==> src/rtl/snitch_icache_pkg.sv <==
// Shared types for the snitch instruction-cache refill path: refill-server FSM
// states and the line/beat geometry derived from the line and memory widths.
package snitch_icache_pkg;

  typedef enum logic [1:0] {
    IDLE  = 2'd0,
    FETCH = 2'd1,
    RESP  = 2'd2
  } refill_server_state_e;

  typedef struct packed {
    int unsigned line_align;
    int unsigned beats;
    int unsigned beat_align;
  } refill_server_cfg_t;

  function automatic refill_server_cfg_t refill_server_cfg(input int unsigned line_width,
                                                           input int unsigned mem_dw);
    refill_server_cfg_t cfg;
    cfg.line_align = $clog2(line_width / 8);
    cfg.beats      = line_width / mem_dw;
    cfg.beat_align = $clog2(mem_dw / 8);
    return cfg;
  endfunction

endpackage

==> src/rtl/snitch_icache_line_assembler.sv <==
// Collects in-order memory beats into one cache line: beat counter, slice
// write and sticky error accumulation. clear_i restarts a line.
module snitch_icache_line_assembler #(
  parameter int unsigned LINE_WIDTH = 128,
  parameter int unsigned MEM_DW     = 32
) (
  input  logic                  clk_i,
  input  logic                  rst_i,
  input  logic                  clear_i,
  input  logic                  beat_valid_i,
  input  logic [MEM_DW-1:0]     beat_data_i,
  input  logic                  beat_error_i,
  output logic [LINE_WIDTH-1:0] line_o,
  output logic                  error_o,
  output logic                  last_o
);

  localparam int unsigned BEATS = LINE_WIDTH / MEM_DW;
  localparam int unsigned CW    = $clog2(BEATS + 1);

  logic [CW-1:0]         cnt_q;
  logic                  error_q;
  logic [LINE_WIDTH-1:0] line_q;

  always_ff @(posedge clk_i) begin
    if (rst_i) begin
      cnt_q   <= '0;
      error_q <= 1'b0;
    end else if (clear_i) begin
      cnt_q   <= '0;
      error_q <= 1'b0;
    end else if (beat_valid_i) begin
      cnt_q   <= cnt_q + CW'(1);
      error_q <= error_q | beat_error_i;
    end
  end

  // Line storage is pure data: only the counter selects which slice is written.
  always_ff @(posedge clk_i) begin
    if (!clear_i && beat_valid_i) begin
      for (int b = 0; b < BEATS; b++) begin
        if (cnt_q == CW'(b)) line_q[b*MEM_DW +: MEM_DW] <= beat_data_i;
      end
    end
  end

  always_ff @(posedge clk_i) begin
    if (!rst_i && beat_valid_i) assert (cnt_q < CW'(BEATS));
  end

  assign line_o  = line_q;
  assign error_o = error_q;
  assign last_o  = (cnt_q == CW'(BEATS - 1));

endmodule

==> src/rtl/snitch_icache_l0_refill_server.sv <==
// Serves L0 line refills by fetching LINE_WIDTH/MEM_DW in-order beats.
// Optional 1-entry line buffer: define SNITCH_ICACHE_REFILL_LINE_BUF_EN.
module snitch_icache_l0_refill_server
  import snitch_icache_pkg::*;
#(
  parameter int unsigned FETCH_AW   = 32,
  parameter int unsigned LINE_WIDTH = 128,
  parameter int unsigned MEM_DW     = 32,
  parameter int unsigned ID_WIDTH   = 2
) (
  input  logic                  clk_i,
  input  logic                  rst_i,
  input  logic [FETCH_AW-1:0]   in_req_addr_i,
  input  logic [ID_WIDTH-1:0]   in_req_id_i,
  input  logic                  in_req_valid_i,
  output logic                  in_req_ready_o,
  output logic [LINE_WIDTH-1:0] in_rsp_data_o,
  output logic                  in_rsp_error_o,
  output logic [ID_WIDTH-1:0]   in_rsp_id_o,
  output logic                  in_rsp_valid_o,
  input  logic                  in_rsp_ready_i,
  output logic [FETCH_AW-1:0]   mem_req_addr_o,
  output logic                  mem_req_valid_o,
  input  logic                  mem_req_ready_i,
  input  logic [MEM_DW-1:0]     mem_rsp_data_i,
  input  logic                  mem_rsp_error_i,
  input  logic                  mem_rsp_valid_i,
  input  logic                  flush_i
);

  localparam refill_server_cfg_t CFG = refill_server_cfg(LINE_WIDTH, MEM_DW);
  localparam int unsigned LINE_ALIGN = CFG.line_align;
  localparam int unsigned BEATS      = CFG.beats;
  localparam int unsigned BEAT_ALIGN = CFG.beat_align;
  localparam int unsigned CW         = $clog2(BEATS + 1);
  localparam logic [FETCH_AW-1:0] LINE_MASK = ~((FETCH_AW'(1) << LINE_ALIGN) - FETCH_AW'(1));

  refill_server_state_e state_q, state_d;
  logic [FETCH_AW-1:0]   base_q;
  logic [ID_WIDTH-1:0]   id_q;
  logic [CW-1:0]         issue_cnt_q;
  logic                  from_buf_q;
  logic                  req_hs, mem_hs, beat_valid, beat_last, fill_done, hit;
  logic [LINE_WIDTH-1:0] line, buf_data;
  logic                  line_error;

  assign req_hs     = (state_q == IDLE) && in_req_valid_i;
  assign mem_hs     = mem_req_valid_o && mem_req_ready_i;
  assign beat_valid = (state_q == FETCH) && mem_rsp_valid_i;
  assign fill_done  = beat_valid && beat_last;

  always_comb begin
    state_d = state_q;
    case (state_q)
      IDLE:    if (in_req_valid_i) state_d = hit ? RESP : FETCH;
      FETCH:   if (fill_done) state_d = RESP;
      RESP:    if (in_rsp_ready_i) state_d = IDLE;
      default: state_d = IDLE;
    endcase
  end

  always_ff @(posedge clk_i) begin
    if (rst_i) begin
      state_q     <= IDLE;
      issue_cnt_q <= '0;
      from_buf_q  <= 1'b0;
    end else begin
      state_q <= state_d;
      if (req_hs) begin
        issue_cnt_q <= '0;
        from_buf_q  <= hit;
      end else if (mem_hs) begin
        issue_cnt_q <= issue_cnt_q + CW'(1);
      end
    end
  end

  always_ff @(posedge clk_i) begin
    if (req_hs) begin
      base_q <= in_req_addr_i & LINE_MASK;
      id_q   <= in_req_id_i;
    end
  end

  snitch_icache_line_assembler #(
    .LINE_WIDTH (LINE_WIDTH),
    .MEM_DW     (MEM_DW)
  ) i_assembler (
    .clk_i        (clk_i),
    .rst_i        (rst_i),
    .clear_i      (req_hs),
    .beat_valid_i (beat_valid),
    .beat_data_i  (mem_rsp_data_i),
    .beat_error_i (mem_rsp_error_i),
    .line_o       (line),
    .error_o      (line_error),
    .last_o       (beat_last)
  );

`ifdef SNITCH_ICACHE_REFILL_LINE_BUF_EN
  localparam int unsigned TAG_W = FETCH_AW - LINE_ALIGN;

  logic             buf_valid_q, fill_ok_q, fill_done_q, buf_write;
  logic [TAG_W-1:0] buf_tag_q;
  logic [LINE_WIDTH-1:0] buf_data_q;

  assign hit       = buf_valid_q && !flush_i &&
                     (buf_tag_q == in_req_addr_i[FETCH_AW-1:LINE_ALIGN]);
  assign buf_data  = buf_data_q;
  // The final beat's error only lands one cycle after fill_done, so commit then.
  assign buf_write = fill_done_q && fill_ok_q && !line_error && !flush_i;

  always_ff @(posedge clk_i) begin
    if (rst_i) begin
      buf_valid_q <= 1'b0;
      fill_ok_q   <= 1'b0;
      fill_done_q <= 1'b0;
    end else begin
      fill_done_q <= fill_done;
      if (req_hs)       fill_ok_q <= !hit;
      else if (flush_i) fill_ok_q <= 1'b0;
      if (flush_i)        buf_valid_q <= 1'b0;
      else if (buf_write) buf_valid_q <= 1'b1;
    end
  end

  always_ff @(posedge clk_i) begin
    if (buf_write) begin
      buf_tag_q  <= base_q[FETCH_AW-1:LINE_ALIGN];
      buf_data_q <= line;
    end
  end
`else
  logic unused_flush;
  assign unused_flush = flush_i;
  assign hit          = 1'b0;
  assign buf_data     = '0;
`endif

  assign in_req_ready_o  = (state_q == IDLE);
  assign mem_req_valid_o = (state_q == FETCH) && (issue_cnt_q < CW'(BEATS));
  assign mem_req_addr_o  = (state_q == FETCH) ?
                           base_q + (FETCH_AW'(issue_cnt_q) << BEAT_ALIGN) : '0;
  assign in_rsp_valid_o  = (state_q == RESP);
  assign in_rsp_data_o   = (state_q == RESP) ? (from_buf_q ? buf_data : line) : '0;
  assign in_rsp_error_o  = (state_q == RESP) && !from_buf_q && line_error;
  assign in_rsp_id_o     = (state_q == RESP) ? id_q : '0;

  // Handshake protocol checks against the previous cycle's stalled transfer.
  logic                  req_pend_q, rsp_pend_q;
  logic [FETCH_AW-1:0]   req_addr_q;
  logic [ID_WIDTH-1:0]   req_id_q, rsp_id_q;
  logic [LINE_WIDTH-1:0] rsp_data_q;
  logic                  rsp_err_q;

  always_ff @(posedge clk_i) begin
    if (rst_i) begin
      req_pend_q <= 1'b0;
      rsp_pend_q <= 1'b0;
    end else begin
      req_pend_q <= in_req_valid_i && !in_req_ready_o;
      rsp_pend_q <= in_rsp_valid_o && !in_rsp_ready_i;
    end
    req_addr_q <= in_req_addr_i;
    req_id_q   <= in_req_id_i;
    rsp_data_q <= in_rsp_data_o;
    rsp_id_q   <= in_rsp_id_o;
    rsp_err_q  <= in_rsp_error_o;
  end

  always_ff @(posedge clk_i) begin
    if (!rst_i) begin
      if (req_pend_q)
        assert (in_req_valid_i && in_req_addr_i == req_addr_q && in_req_id_i == req_id_q);
      if (rsp_pend_q)
        assert (in_rsp_valid_o && in_rsp_data_o == rsp_data_q &&
                in_rsp_id_o == rsp_id_q && in_rsp_error_o == rsp_err_q);
      assert (!(mem_rsp_valid_i && state_q != FETCH));
    end
  end

endmodule

==> config.mk <==
export PLATFORM = ihp-sg13g2
export DESIGN_NAME = snitch_icache_l0_refill_server
export DESIGN_NICKNAME = d
export VERILOG_FILES = /design/src/rtl/snitch_icache_pkg.sv /design/src/rtl/snitch_icache_line_assembler.sv /design/src/rtl/snitch_icache_l0_refill_server.sv
export SDC_FILE = /design/constraint.sdc
export NUM_CORES = 1
export LEC_CHECK = 0
export BUFFER_PORTS_ARGS = -buffer_cell sg13g2_buf_2
export CORE_MARGIN = 20
export CORE_UTILIZATION = 53
export CTS_CLUSTER_SIZE = 7
export DETAILED_ROUTE_END_ITERATION = 8
export PLACE_DENSITY_LB_ADDON = 0.12
export SLEW_MARGIN = 20
export SYNTH_ARGS = -nofsm -noshare
export SYNTH_HDL_FRONTEND = slang
export SYNTH_SLANG_ARGS = --single-unit
export TNS_END_PERCENT = 20
==> constraint.sdc <==
create_clock -name clk_i -period 1.5 [get_ports clk_i]
set_clock_uncertainty 0.2 [all_clocks]
set_input_delay 0.075 -clock clk_i [delete_from_list [all_inputs] [get_ports clk_i]]
set_output_delay 0.075 -clock clk_i [all_outputs]
set_load 0.02 [all_outputs]
==> results of run 1 <==
## metrics by stage
step | utilization | hold slack, ns | setup TNS (ns) | cells
after detailed placement | 0.686 | 0.0105 | 0 | 1099
final | 0.871 | 0.0636 | -5.94 | 1272
after CTS | 0.809 | 0.000274 | -5.08 | 1249
after floorplan | - | -0.0723 | 0 | 836
after global placement | 0.686 | 0.00341 | 0 | 1099
after global routing | 0.871 | 0.0321 | -13.46 | 1272
## cell usage after synthesis
master and n:
sg13g2_and3_1 5, sg13g2_nand2_1 9, sg13g2_or3_1 7, sg13g2_or4_1 1, sg13g2_nor2b_1 3, sg13g2_nor4_1 1
sg13g2_nor2_1 22, sg13g2_dfrbpq_1 167, sg13g2_tielo 1, sg13g2_nand4_1 17, sg13g2_buf_4 4, sg13g2_nand3b_1 2
sg13g2_nor4_2 3, sg13g2_buf_8 10, sg13g2_buf_2 7, sg13g2_mux2_1 161, sg13g2_o21ai_1 14, sg13g2_and4_1 4
sg13g2_or2_1 1, sg13g2_xor2_1 12, sg13g2_tiehi 1, sg13g2_buf_1 31, sg13g2_nor3_1 4, sg13g2_nand2b_1 3
sg13g2_nand3_1 8, sg13g2_xnor2_1 5, sg13g2_inv_1 10, sg13g2_and2_1 140, sg13g2_a21oi_1 16
## cell type report
class                      count  area (um^2)  share of cell area
tie                          169         1230              0.0539
clock buffer                  49         1500              0.0661
inverter                      10         54.4             0.00239
clock inverter                 7         38.1             0.00167
multi-input combinational    438         5710               0.251
sequential                   167         8200               0.360
timing repair buffer         432         6030               0.265
## power breakdown
part,internal (mW),switching (mW)
Combinational,0.610,0.446
Sequential,6.74,0.242
Clock,3.18,1.49
## routing by layer
metal	up-vias	global-route usage	share of wire
Metal5	-	0	0.00029
Metal4	2	0.00105	0.032
Metal3	223	0.158	0.40
Metal2	3302	0.264	0.57
Metal1	3448	-	-
## sequential cells by signal, indices dropped and copies added (netlist names)
signal and flops:
i_assembler.cnt_q 3, id_q 2, i_assembler.line_o 128, i_assembler.error_o 1, base_q 28, issue_cnt_q 3, state_q 2
## critical path, cell delays in order (launching register included)
cell and delay, ns:
sg13g2_dfrbpq_1 0.18, sg13g2_and4_2 0.24, sg13g2_nand4_1 0.14, sg13g2_buf_4 0.13, sg13g2_buf_8 0.08, sg13g2_buf_8 0.07, sg13g2_o21ai_1 0.12, sg13g2_a21oi_1 0.09
sg13g2_buf_2 0.11
## final timing paths
check / end / slack (ns) / cells after the start
hold reg to reg: i_assembler.error_o / 0.10 / 2
setup reg to reg: i_assembler.line_o[111] / 0.05 / 6
hold / removal: id_q[1] / 0.06 / 3
setup / recovery: mem_req_addr_o[22] / -0.34 / 8
## logic make-up (layout without fill, tap and decap cells)
| group | count (synthesis) | after routing | share of synthesized area |
|---|---|---|---|
| DFF | 167 | 167 | 0.566 |
| AOI/OAI and AO/OA | 30 | 30 | 0.0188 |
| and+or+nand+nor | 230 | 230 | 0.151 |
| xor gates and xnor gates | 17 | 17 | 0.0171 |
| muxes | 161 | 161 | 0.202 |
| other | 2 | 169 | 0.00100 |
| buffers and inverters | 62 | 498 | 0.0441 |
## timing repair
action	in CTS	in global routing
setup buffers	19	23
pin swaps	24	39
hold endpoints to repair	167	1
hold buffers	75	1
endpoints found under the setup margin	155	205
resized for setup	56	134
==> flow_results.org, run 1 <==
** Floorplanning
- For this configuration, the core starts out at a cell density of 0.553.
- For this floorplan the total number of well-tap instances is 0.
- Area of the core :: 26100 um^2
- The floorplan step set the die width to 205 um.
- # rows :: 42
- Measured along the y axis, the die boundary spans 205 um.
- 240 I/O pins were placed.
- The die covers 42100 um^2.

** Worst setup path
- Start point of the critical path :: base_q[4]
- The worst setup path is captured at an output pin.
- At the worst endpoint, the required time is 1.22 ns.
- Sort of element at the start of the critical path :: flip-flop
- The startpoint identified for the worst register-to-register timing path is state_q[0].
- The critical path in this run is classified as reg -> out.
- Of all nets on the critical path, the largest fanout is 5.
- Data arrival time of the critical path :: 1.56 ns

** Route
- After detailed routing, the total wire length is 38.1 mm.
- DRT Metal2 WL :: 21.6 mm
- Length of routed Metal4 wiring :: 1.22 mm
- Across all layers, the routed design uses 6975 vias.
- In this run the remaining antenna-violating nets after routing total 0.
- Routed wire per std cell :: 30.0 um
- After detailed routing, the number of vias per cell comes to 5.48.
- The first TritonRoute pass finished after 5 iterations.
- Summed over all nets, wire length on Metal3 after detailed routing comes to 15.3 mm.
- The detailed router finished its first iteration with 426 violations.
- For this run, design rule violations remaining after detail routing come to 0.

** Finish
- The finished cells cover 22800 um^2.
- Leaving out fill and tap cells, the most frequent cell in the layout is sg13g2_buf_2.
- In the final layout, the share of cells above drive strength 1 is 0.307.
- Number of antenna diodes :: 0
- In the layout the commonest cells are sg13g2_buf_2, sg13g2_tiehi, sg13g2_mux2_1.
- The area growth from synthesis to layout is 57.6%.
- Net count of the finished layout :: 1341
- Fill cells in the final layout number 689.

** Timing
- Pins over their fanout limit :: 1
- Across all setup checks in the final design, the least slack found is -0.340 ns.
- Number of pins exceeding their max-slew limit in the final report :: 0
- Of the available clock period, the critical path in the final layout requires 1.23.
- At the pin with the least slew margin, the transition time is 0.232 ns.
- RSZ-0062 raised after global routing :: true
- Measured against its own limit, the worst slew margin works out to 0.908.
- Top achievable clock speed :: 544 MHz
- Hold violation count in the final report :: 0
- Shortest clock period the worst path allows after layout :: 1.84 ns
- Setup-failing EPs final :: 27

** Clocking
- H-tree depth :: 5
- Register clock-pin slew on the reported worst setup and hold paths :: 0.03 ns
- Number of clock sinks :: 167
- CTS root buf :: sg13g2_buf_8
- TritonCTS built the clock tree.
- Cts bufs inserted :: 49
- Clock insertion delay at the later pin of the skew report :: 0.37 ns
- The clock passes through at most 3 buffers.

** Power and ir drop
- Power spread over the standard cell area amounts to 558 nW/um^2.
- The worst-case IR drop observed on VDD is 5840 uV.
- Leakage power :: 493 nW
- Power, Total :: 12.7 mW

** Global routing
- The initial antenna violation count is 0.
- The first global-routing pass estimated 49.3 mm of wire.
- The number of global-route vias before repair came to 6894.
- Pin count of the biggest net entering global routing :: 17
- Total congestion overflow :: 0
- Global router's overall resource usage :: 0.103

** Placement
- Before CTS, the worst setup slack after placement is 0.0152 ns.
- The placed instances occupy a cell area of 17900 um^2.
- The congestion estimate from routability-driven global placement came to 0.575.
- Once detailed placement completed, the half-perimeter wirelength came to 23.9 mm.
- During placement, the flow inserted port buffers numbering 232.

** Yosys
- Of the synthesized area, sequential elements account for 0.566.
- Largest cells by area after synthesis :: sg13g2_dfrbpq_1, sg13g2_mux2_1, sg13g2_and2_1
- The number of different library cells used by synthesis comes to 29.
- Summed over all instances, the cell type with the most area after synthesis is sg13g2_dfrbpq_1.
- Post-synth design cell area :: 14500 um^2
- Synthesized area divided by synthesized cell count :: 21.6 um^2
- Synthesized flop and latch total :: 167
- For this run, the number of Yosys warnings is 1.
- Number of instances in the synthesized netlist :: 669
- Of the post-synthesis cell area, the dominant cell type holds 0.566.

** Run
- The tool flagged a number of max-cap violations equal to 0.

** Status
- Violations in the final reports :: max-fanout violations, negative setup slack
- Status :: complete, but fails checks

** Worst hold path
- In this run the most critical hold path is launched from in_req_id_i[1].
- The min-delay analysis places its worst path in the category in -> reg.
Power figures use the tool's default switching activity.
==> run 2, diff against run 1 <==
--- a/constraint.sdc
+++ b/constraint.sdc
@@ -4,2 +4,2 @@
 set_output_delay 0.075 -clock clk_i [all_outputs]
-set_load 0.02 [all_outputs]
+set_load 0.05 [all_outputs]
==> run 2 against run 1 <==
Non-clock buffer count is 11 lower; the flow still finishes with violations (max-fanout violations, negative setup slack); total power is 2.3% higher; highest routed layer unchanged; sequential power is 0.7% higher; global-route usage is 0.68 points higher.
==> flow_results.org, run 2 (synthesis results as in run 1) <==
** Timing
- Top achievable clock speed :: 526 MHz
- Of the available clock period, the critical path in the final layout requires 1.27.
- Worst max-slew margin expressed relative to the limit :: 0.871
- Shortest clock period the worst path allows after layout :: 1.90 ns
- Pins over their fanout limit :: 1
- Setup repair after global routing could not meet its margin everywhere.
- Setup violations remaining at the end of the flow were counted as 103.
- Actual slew at the worst max-slew pin :: 0.322 ns
- The count of final max-slew check failures was 0.
- Hold violation count in the final report :: 0
- TNS Setup :: -8.56 ns
- Crit path setup slack, layout :: -0.402 ns

** Worst setup path
- In this run the worst path has a maximum fanout of 5.
- The worst setup path is of the reg -> out kind.
- At the worst endpoint, the required time is 1.22 ns.
- Data arrival time of the critical path :: 1.63 ns
- Crit path capture type :: output pin
- The worst setup path is launched from a flip-flop.

** Route
- In the routed layout, each cell is associated on average with a via count of 5.84.
- After detailed routing, the wire length on Metal2 is 24.3 mm.
- Antenna viol nets, final :: 0
- First-pass iteration count of the detailed router :: 4
- In the detailed route, the total length drawn on Metal4 is 2.25 mm.
- Total Routed Length :: 44.2 mm
- Metal3 wire length :: 17.6 mm
- After detailed routing, the number of remaining DRC violations is 0.
- For this block, the initial DRC count from the detailed router was 563.
- Routed wire per std cell :: 35.1 um
- The routed layout has 7359 vias.

** Finish
- Share of cells above drive strength 1 :: 0.325
- Counting the fill cells in the layout gives 546.
- In the layout the commonest cells are sg13g2_buf_8, sg13g2_tiehi, sg13g2_mux2_1.
- Number of antenna diodes :: 0
- The library cell used most frequently in the layout, excluding fill and tap cells, is sg13g2_buf_8.
- After routing the design area is 24000 um^2.
- The register with the most flip-flops in the layout has 128 of them.
- The finished layout holds 1261 standard cells, fillers aside.
- P&R area growth vs syn :: 65.8%
- At the end of the flow, the number of nets in the layout was 1330.

** Floorplanning
- Area of the core :: 26100 um^2
- # rows :: 42
- Number of tap cells added at floorplan :: 0
- The floorplan step defined a die boundary enclosing 42100 um^2.
- Measured along the y axis, the die boundary spans 205 um.
- Die extent in x :: 205 um
- The initial utilization of the core area, before any placement, comes to 0.553.
- During I/O placement, the number of pins put on the boundary was 240.

** Placement
- In this run, placement finished with an instance count of 1103.
- The wire-length estimate of the detail-placed layout is 23.4 mm.
- In this run the tool buffered the top-level ports with 232 buffer cells.
- Routability-driven placement finished with a final weighted congestion of 0.569.
- Once placement finished, the instance area stood at 18200 um^2.

** Global routing
- Global router's overall resource usage :: 0.109
- Total congestion overflow :: 0
- Entering global routing, the biggest net connects 17 pins.
- Wire length of the first global-routing pass :: 52.0 mm
- Number of antenna violations at the first check in global routing :: 0
- Number of global-route vias before repair :: 7058

** Power and ir drop
- Summed over all cells, the static leakage comes to 478 nW.
- Power, Total :: 13.0 mW
- Power per Cell Area :: 543 nW/um^2
- Largest vdd supply drop :: 9850 uV

** Worst hold path
- Hold/Removal Path Class :: in -> reg

** Clocking
- Number of clock sinks :: 167
- Clock insertion delay at the later pin of the skew report :: 0.37 ns
- Bufs on Longest Clock Path :: 3
- H-tree depth :: 5
- TritonCTS clock tree :: built
- CTS root buf :: sg13g2_buf_8
- After clock tree synthesis, the clock-pin slew on the worst setup and hold paths is 0.03 ns.
- Buffers inserted during clock tree synthesis total 49.

** Run
- Max-capacitance violation count :: 0

** Status
- Violations in the final reports :: max-fanout violations, negative setup slack
- The run finished, with violations left.
run 2: final cells by class:
cell class,instances,area [um^2],area share
repair buffers,421,7160,0.299
multi-input cells,438,5770,0.241
clock buffers,49,1500,0.0628
tie cells,169,1230,0.0512
clock inverters,7,38.1,0.00159
flip-flops and latches,167,8210,0.343
inverters,10,54.4,0.00227
run 2: per-layer routing:
metal,vias up,global-route usage,part of all wire
Metal1,3425,-,-
Metal2,3609,0.277,0.55
Metal3,317,0.166,0.40
Metal4,8,0.00893,0.051
Metal5,-,0,0.00052
run 2: power by group:
part | internal (mW) | switching (mW)
clock | 3.18 | 1.56
sequential | 6.74 | 0.286
combinational | 0.647 | 0.592
run 2: metrics by stage:
stage | setup WS (ns) | util | hold WS [ns]
2_1_floorplan | 0.00242 | - | -0.0723
3_3_place_gp | 0.0483 | 0.696 | 0.00265
3_5_place_dp | 0.0443 | 0.696 | 0.00870
4_1_cts | -0.267 | 0.820 | 0.0400
5_1_grt | -0.459 | 0.916 | 0.0521
6_report | -0.402 | 0.916 | 0.0677
run 2: worst paths after layout:
path / startpoint / cells past startpoint / slack, ns / endpoint
setup / recovery: base_q[16] / 6 / -0.40 / mem_req_addr_o[31]
hold / removal: in_req_addr_i[13] / 3 / 0.07 / base_q[13]
setup reg to reg: state_q[0] / 4 / -0.02 / base_q[28]
hold reg to reg: i_assembler.error_o / 2 / 0.11 / i_assembler.error_o
run 2: critical path, stage by stage, from the launching register on:
cell             delay [ns]
sg13g2_dfrbpq_2        0.22
sg13g2_nand4_1         0.21
sg13g2_or4_1           0.30
sg13g2_buf_1           0.11
sg13g2_nor3_2          0.11
sg13g2_mux2_1          0.19
sg13g2_buf_4           0.12
run 2: repair_timing:
action                     4_1_cts  5_1_grt
hold buffers                    72        0
resized for setup               76      324
pin swaps                       29       23
setup endpoints to repair      158      211
hold endpoints to repair       167        0
setup buffers                   10       21
==> run 3, diff against run 2 <==
CORE_UTILIZATION = 55   (was 53)
clock period = 2.44 ns   (was 1.5 ns; I/O delays follow)
==> run 3 against run 2 <==
Via count shrank 18%; hold slack worse by 0.0053 ns; sequential cell count is the same; total power down 41%; first-iteration DRC count is 58% lower; utilization decreased by 12 points; final cell count is 4.3% lower; design area decreased by 15%; highest routed layer is now Metal4; count of clock-buffer cells in the layout unchanged; the flow finishes with violations (max-fanout violations); register-to-register slack better by 0.57 ns; critical path depth up 1.
==> flow_results.org, run 3 (synthesis results as in run 1) <==
** Global routing
- Entering global routing, the biggest net connects 17 pins.
- Wire length of the first global-routing pass :: 46.5 mm
- Number of global-route vias before repair :: 6520
- Number of antenna violations at the first check in global routing :: 0
- In the global route stage, overall resource usage came out at 0.100.
- Total congestion overflow :: 0

** Worst setup path
- Crit path capture type :: output pin
- By startpoint and endpoint, the worst setup path is classified as reg -> out.
- Data on the critical path is required at its endpoint by 2.12 ns.
- Critical Path Fanout Max :: 8
- The worst setup path is launched from a flip-flop.
- For the worst setup path, the data arrival time is 1.86 ns.

** Clocking
- In this run, CTS created clock tree buffers numbering 49.
- Register clock-pin slew on the reported worst setup and hold paths :: 0.03 ns
- Clock insertion delay at the later pin of the skew report :: 0.37 ns
- The H-tree was split into 5 levels.
- CTS saw 167 sinks.
- TritonCTS built the clock tree.
- CTS root buf :: sg13g2_buf_8
- The longest clock path from root to sink contains 3 buffers.

** Timing
- Shortest clock period the worst path allows after layout :: 2.18 ns
- The count of final max-slew check failures was 0.
- TNS Setup :: 0 ns
- The max-fanout violation count is 1.
- Share of the cycle needed by the critical path after routing :: 0.894
- Derived from the worst setup path, the maximum achievable clock frequency is 458 MHz.
- Setup violations remaining at the end of the flow were counted as 0.
- Hold violation count in the final report :: 0
- Actual slew at the worst max-slew pin :: 0.611 ns
- The worst pin sits at a relative slew slack of 0.756.
- RSZ-0062 raised after global routing :: false

** Power and ir drop
- The internal power of the cells totals 6.41 mW.
- Power, Total :: 7.70 mW
- Share of power burned in the clock network :: 0.367
- Logic pwr share :: 0.076
- The worst-case IR drop observed on VDD is 7430 uV.
- Summed over all nets, the switching power comes to 1.29 mW.
- Switching Fraction :: 0.167
- Part of the total power dissipated in sequential elements :: 0.557
- Summed over all cells, the static leakage comes to 506 nW.
- Power per Cell Area :: 378 nW/um^2

** Floorplanning
- # rows :: 42
- The die is 202 um wide.
- The region available for standard cell placement spans 25700 um^2.
- IO Pins :: 240
- Die height :: 202 um
- Die area :: 40800 um^2
- The flow inserted 0 tap cells.
- The initial utilization of the core area, before any placement, comes to 0.563.

** Finish
- Share of cells above drive strength 1 :: 0.246
- Number of antenna diodes :: 0
- Commonest non-fill, non-tap cell in the layout :: sg13g2_buf_2
- Flip-flop count of the largest register after layout :: 128
- Total non-filler cell area in the finished layout :: 20400 um^2
- From synthesis to final layout, the design area changed by 41.1%.
- The library cells used most frequently in the layout, excluding fill and tap cells, are sg13g2_buf_2, sg13g2_dfrbpq_1, sg13g2_tiehi.
- Net count of the finished layout :: 1276

** Route
- First-pass iteration count of the detailed router :: 6
- Detailed routing inserted a total of 6032 vias.
- After detailed routing, the number of vias per cell comes to 5.00.
- Wires add up to 31.1 mm.
- After detailed routing, the number of remaining DRC violations is 0.
- Antenna viol nets, final :: 0
- Initial DRC count :: 239
- Dividing the detail-routed wire length by the instance count gives 25.7 um.

** Run
- Across the run, the number of max-cap violations was 0.

** Status
- The final reports fail on max-fanout violations.
- The flow ran to the end, but the final reports show violations.

** Placement
- Port buffering added 232 buffers.
- Total placed instance area :: 17700 um^2
- After legalization and detailed placement, the total HPWL measured 23.2 mm.
- RePlAce Congestion :: 0.589

** Worst hold path
- Hold/Removal Path Class :: in -> reg
## run 3: cell types whose count changed in the layout (fill, tap and decap cells not counted), sizes merged
| cell | delta |
|---|---|
| dlygate4sd3 | -1 |
| buf | -53 |
## run 3: path summary, 6_finish.rpt
| check | endpoint | slack (ns) | startpoint | cells after the start |
|---|---|---|---|---|
| worst min register to register | i_assembler.error_o | 0.09 | i_assembler.error_o | 2 |
| worst min-delay path | state_q[0] | 0.06 | rst_i | 3 |
| worst max-delay path | in_rsp_data_o[92] | 0.26 | state_q[1] | 7 |
| worst max register to register | i_assembler.line_o[48] | 0.55 | state_q[0] | 4 |
## run 3: repair_timing
action                    in CTS  in global routing
hold endpoints to repair     167                  0
gates resized for setup        0                  0
hold buffers                  71                  0
setup buffers                  0                  0
## run 3: critical path, cell delays in order (launching register included)
cell	delay, ns
sg13g2_dfrbpq_1	0.21
sg13g2_nor2b_1	0.30
sg13g2_buf_2	0.23
sg13g2_buf_8	0.11
sg13g2_buf_1	0.15
sg13g2_buf_1	0.19
sg13g2_and2_1	0.14
sg13g2_buf_2	0.15
## run 3: routing by layer
| metal | wire length, um | track usage |
|---|---|---|
| Metal5 | 0 | 0 |
| Metal3 | 13600 | 0.158 |
| Metal4 | 616 | 0.00183 |
| Metal2 | 16800 | 0.250 |
## run 3: final cells by class
type	count	area [um^2]
inverter	10	54.4
tie	169	1230
multi-input combinational	438	5620
clock inverter	7	38.1
clock buffer	49	1500
timing repair buffer	367	3770
fill	978	5290
sequential	167	8180
## run 3: through the flow
step | utilization | instances | worst slack, ns | hold slack (ns)
after floorplan | - | 836 | 0.880 | -0.0253
after global placement | 0.688 | 1079 | 0.548 | 0.0543
after detailed placement | 0.689 | 1080 | 0.519 | 0.0544
after CTS | 0.794 | 1207 | 0.168 | 0.0577
after global routing | 0.794 | 1207 | 0.0674 | 0.0582
final | 0.794 | 1207 | 0.258 | 0.0625
## run 3: power groups by stage
stage | clock (mW) | combinational, mW | sequential (mW)
after global placement | 0 | 0.482 | 4.31
after floorplan | 0 | 0.391 | 4.25
after detailed placement | 0 | 0.494 | 4.32
after CTS | 2.86 | 0.574 | 4.29
final | 2.83 | 0.583 | 4.29
after global routing | 2.97 | 0.631 | 4.32
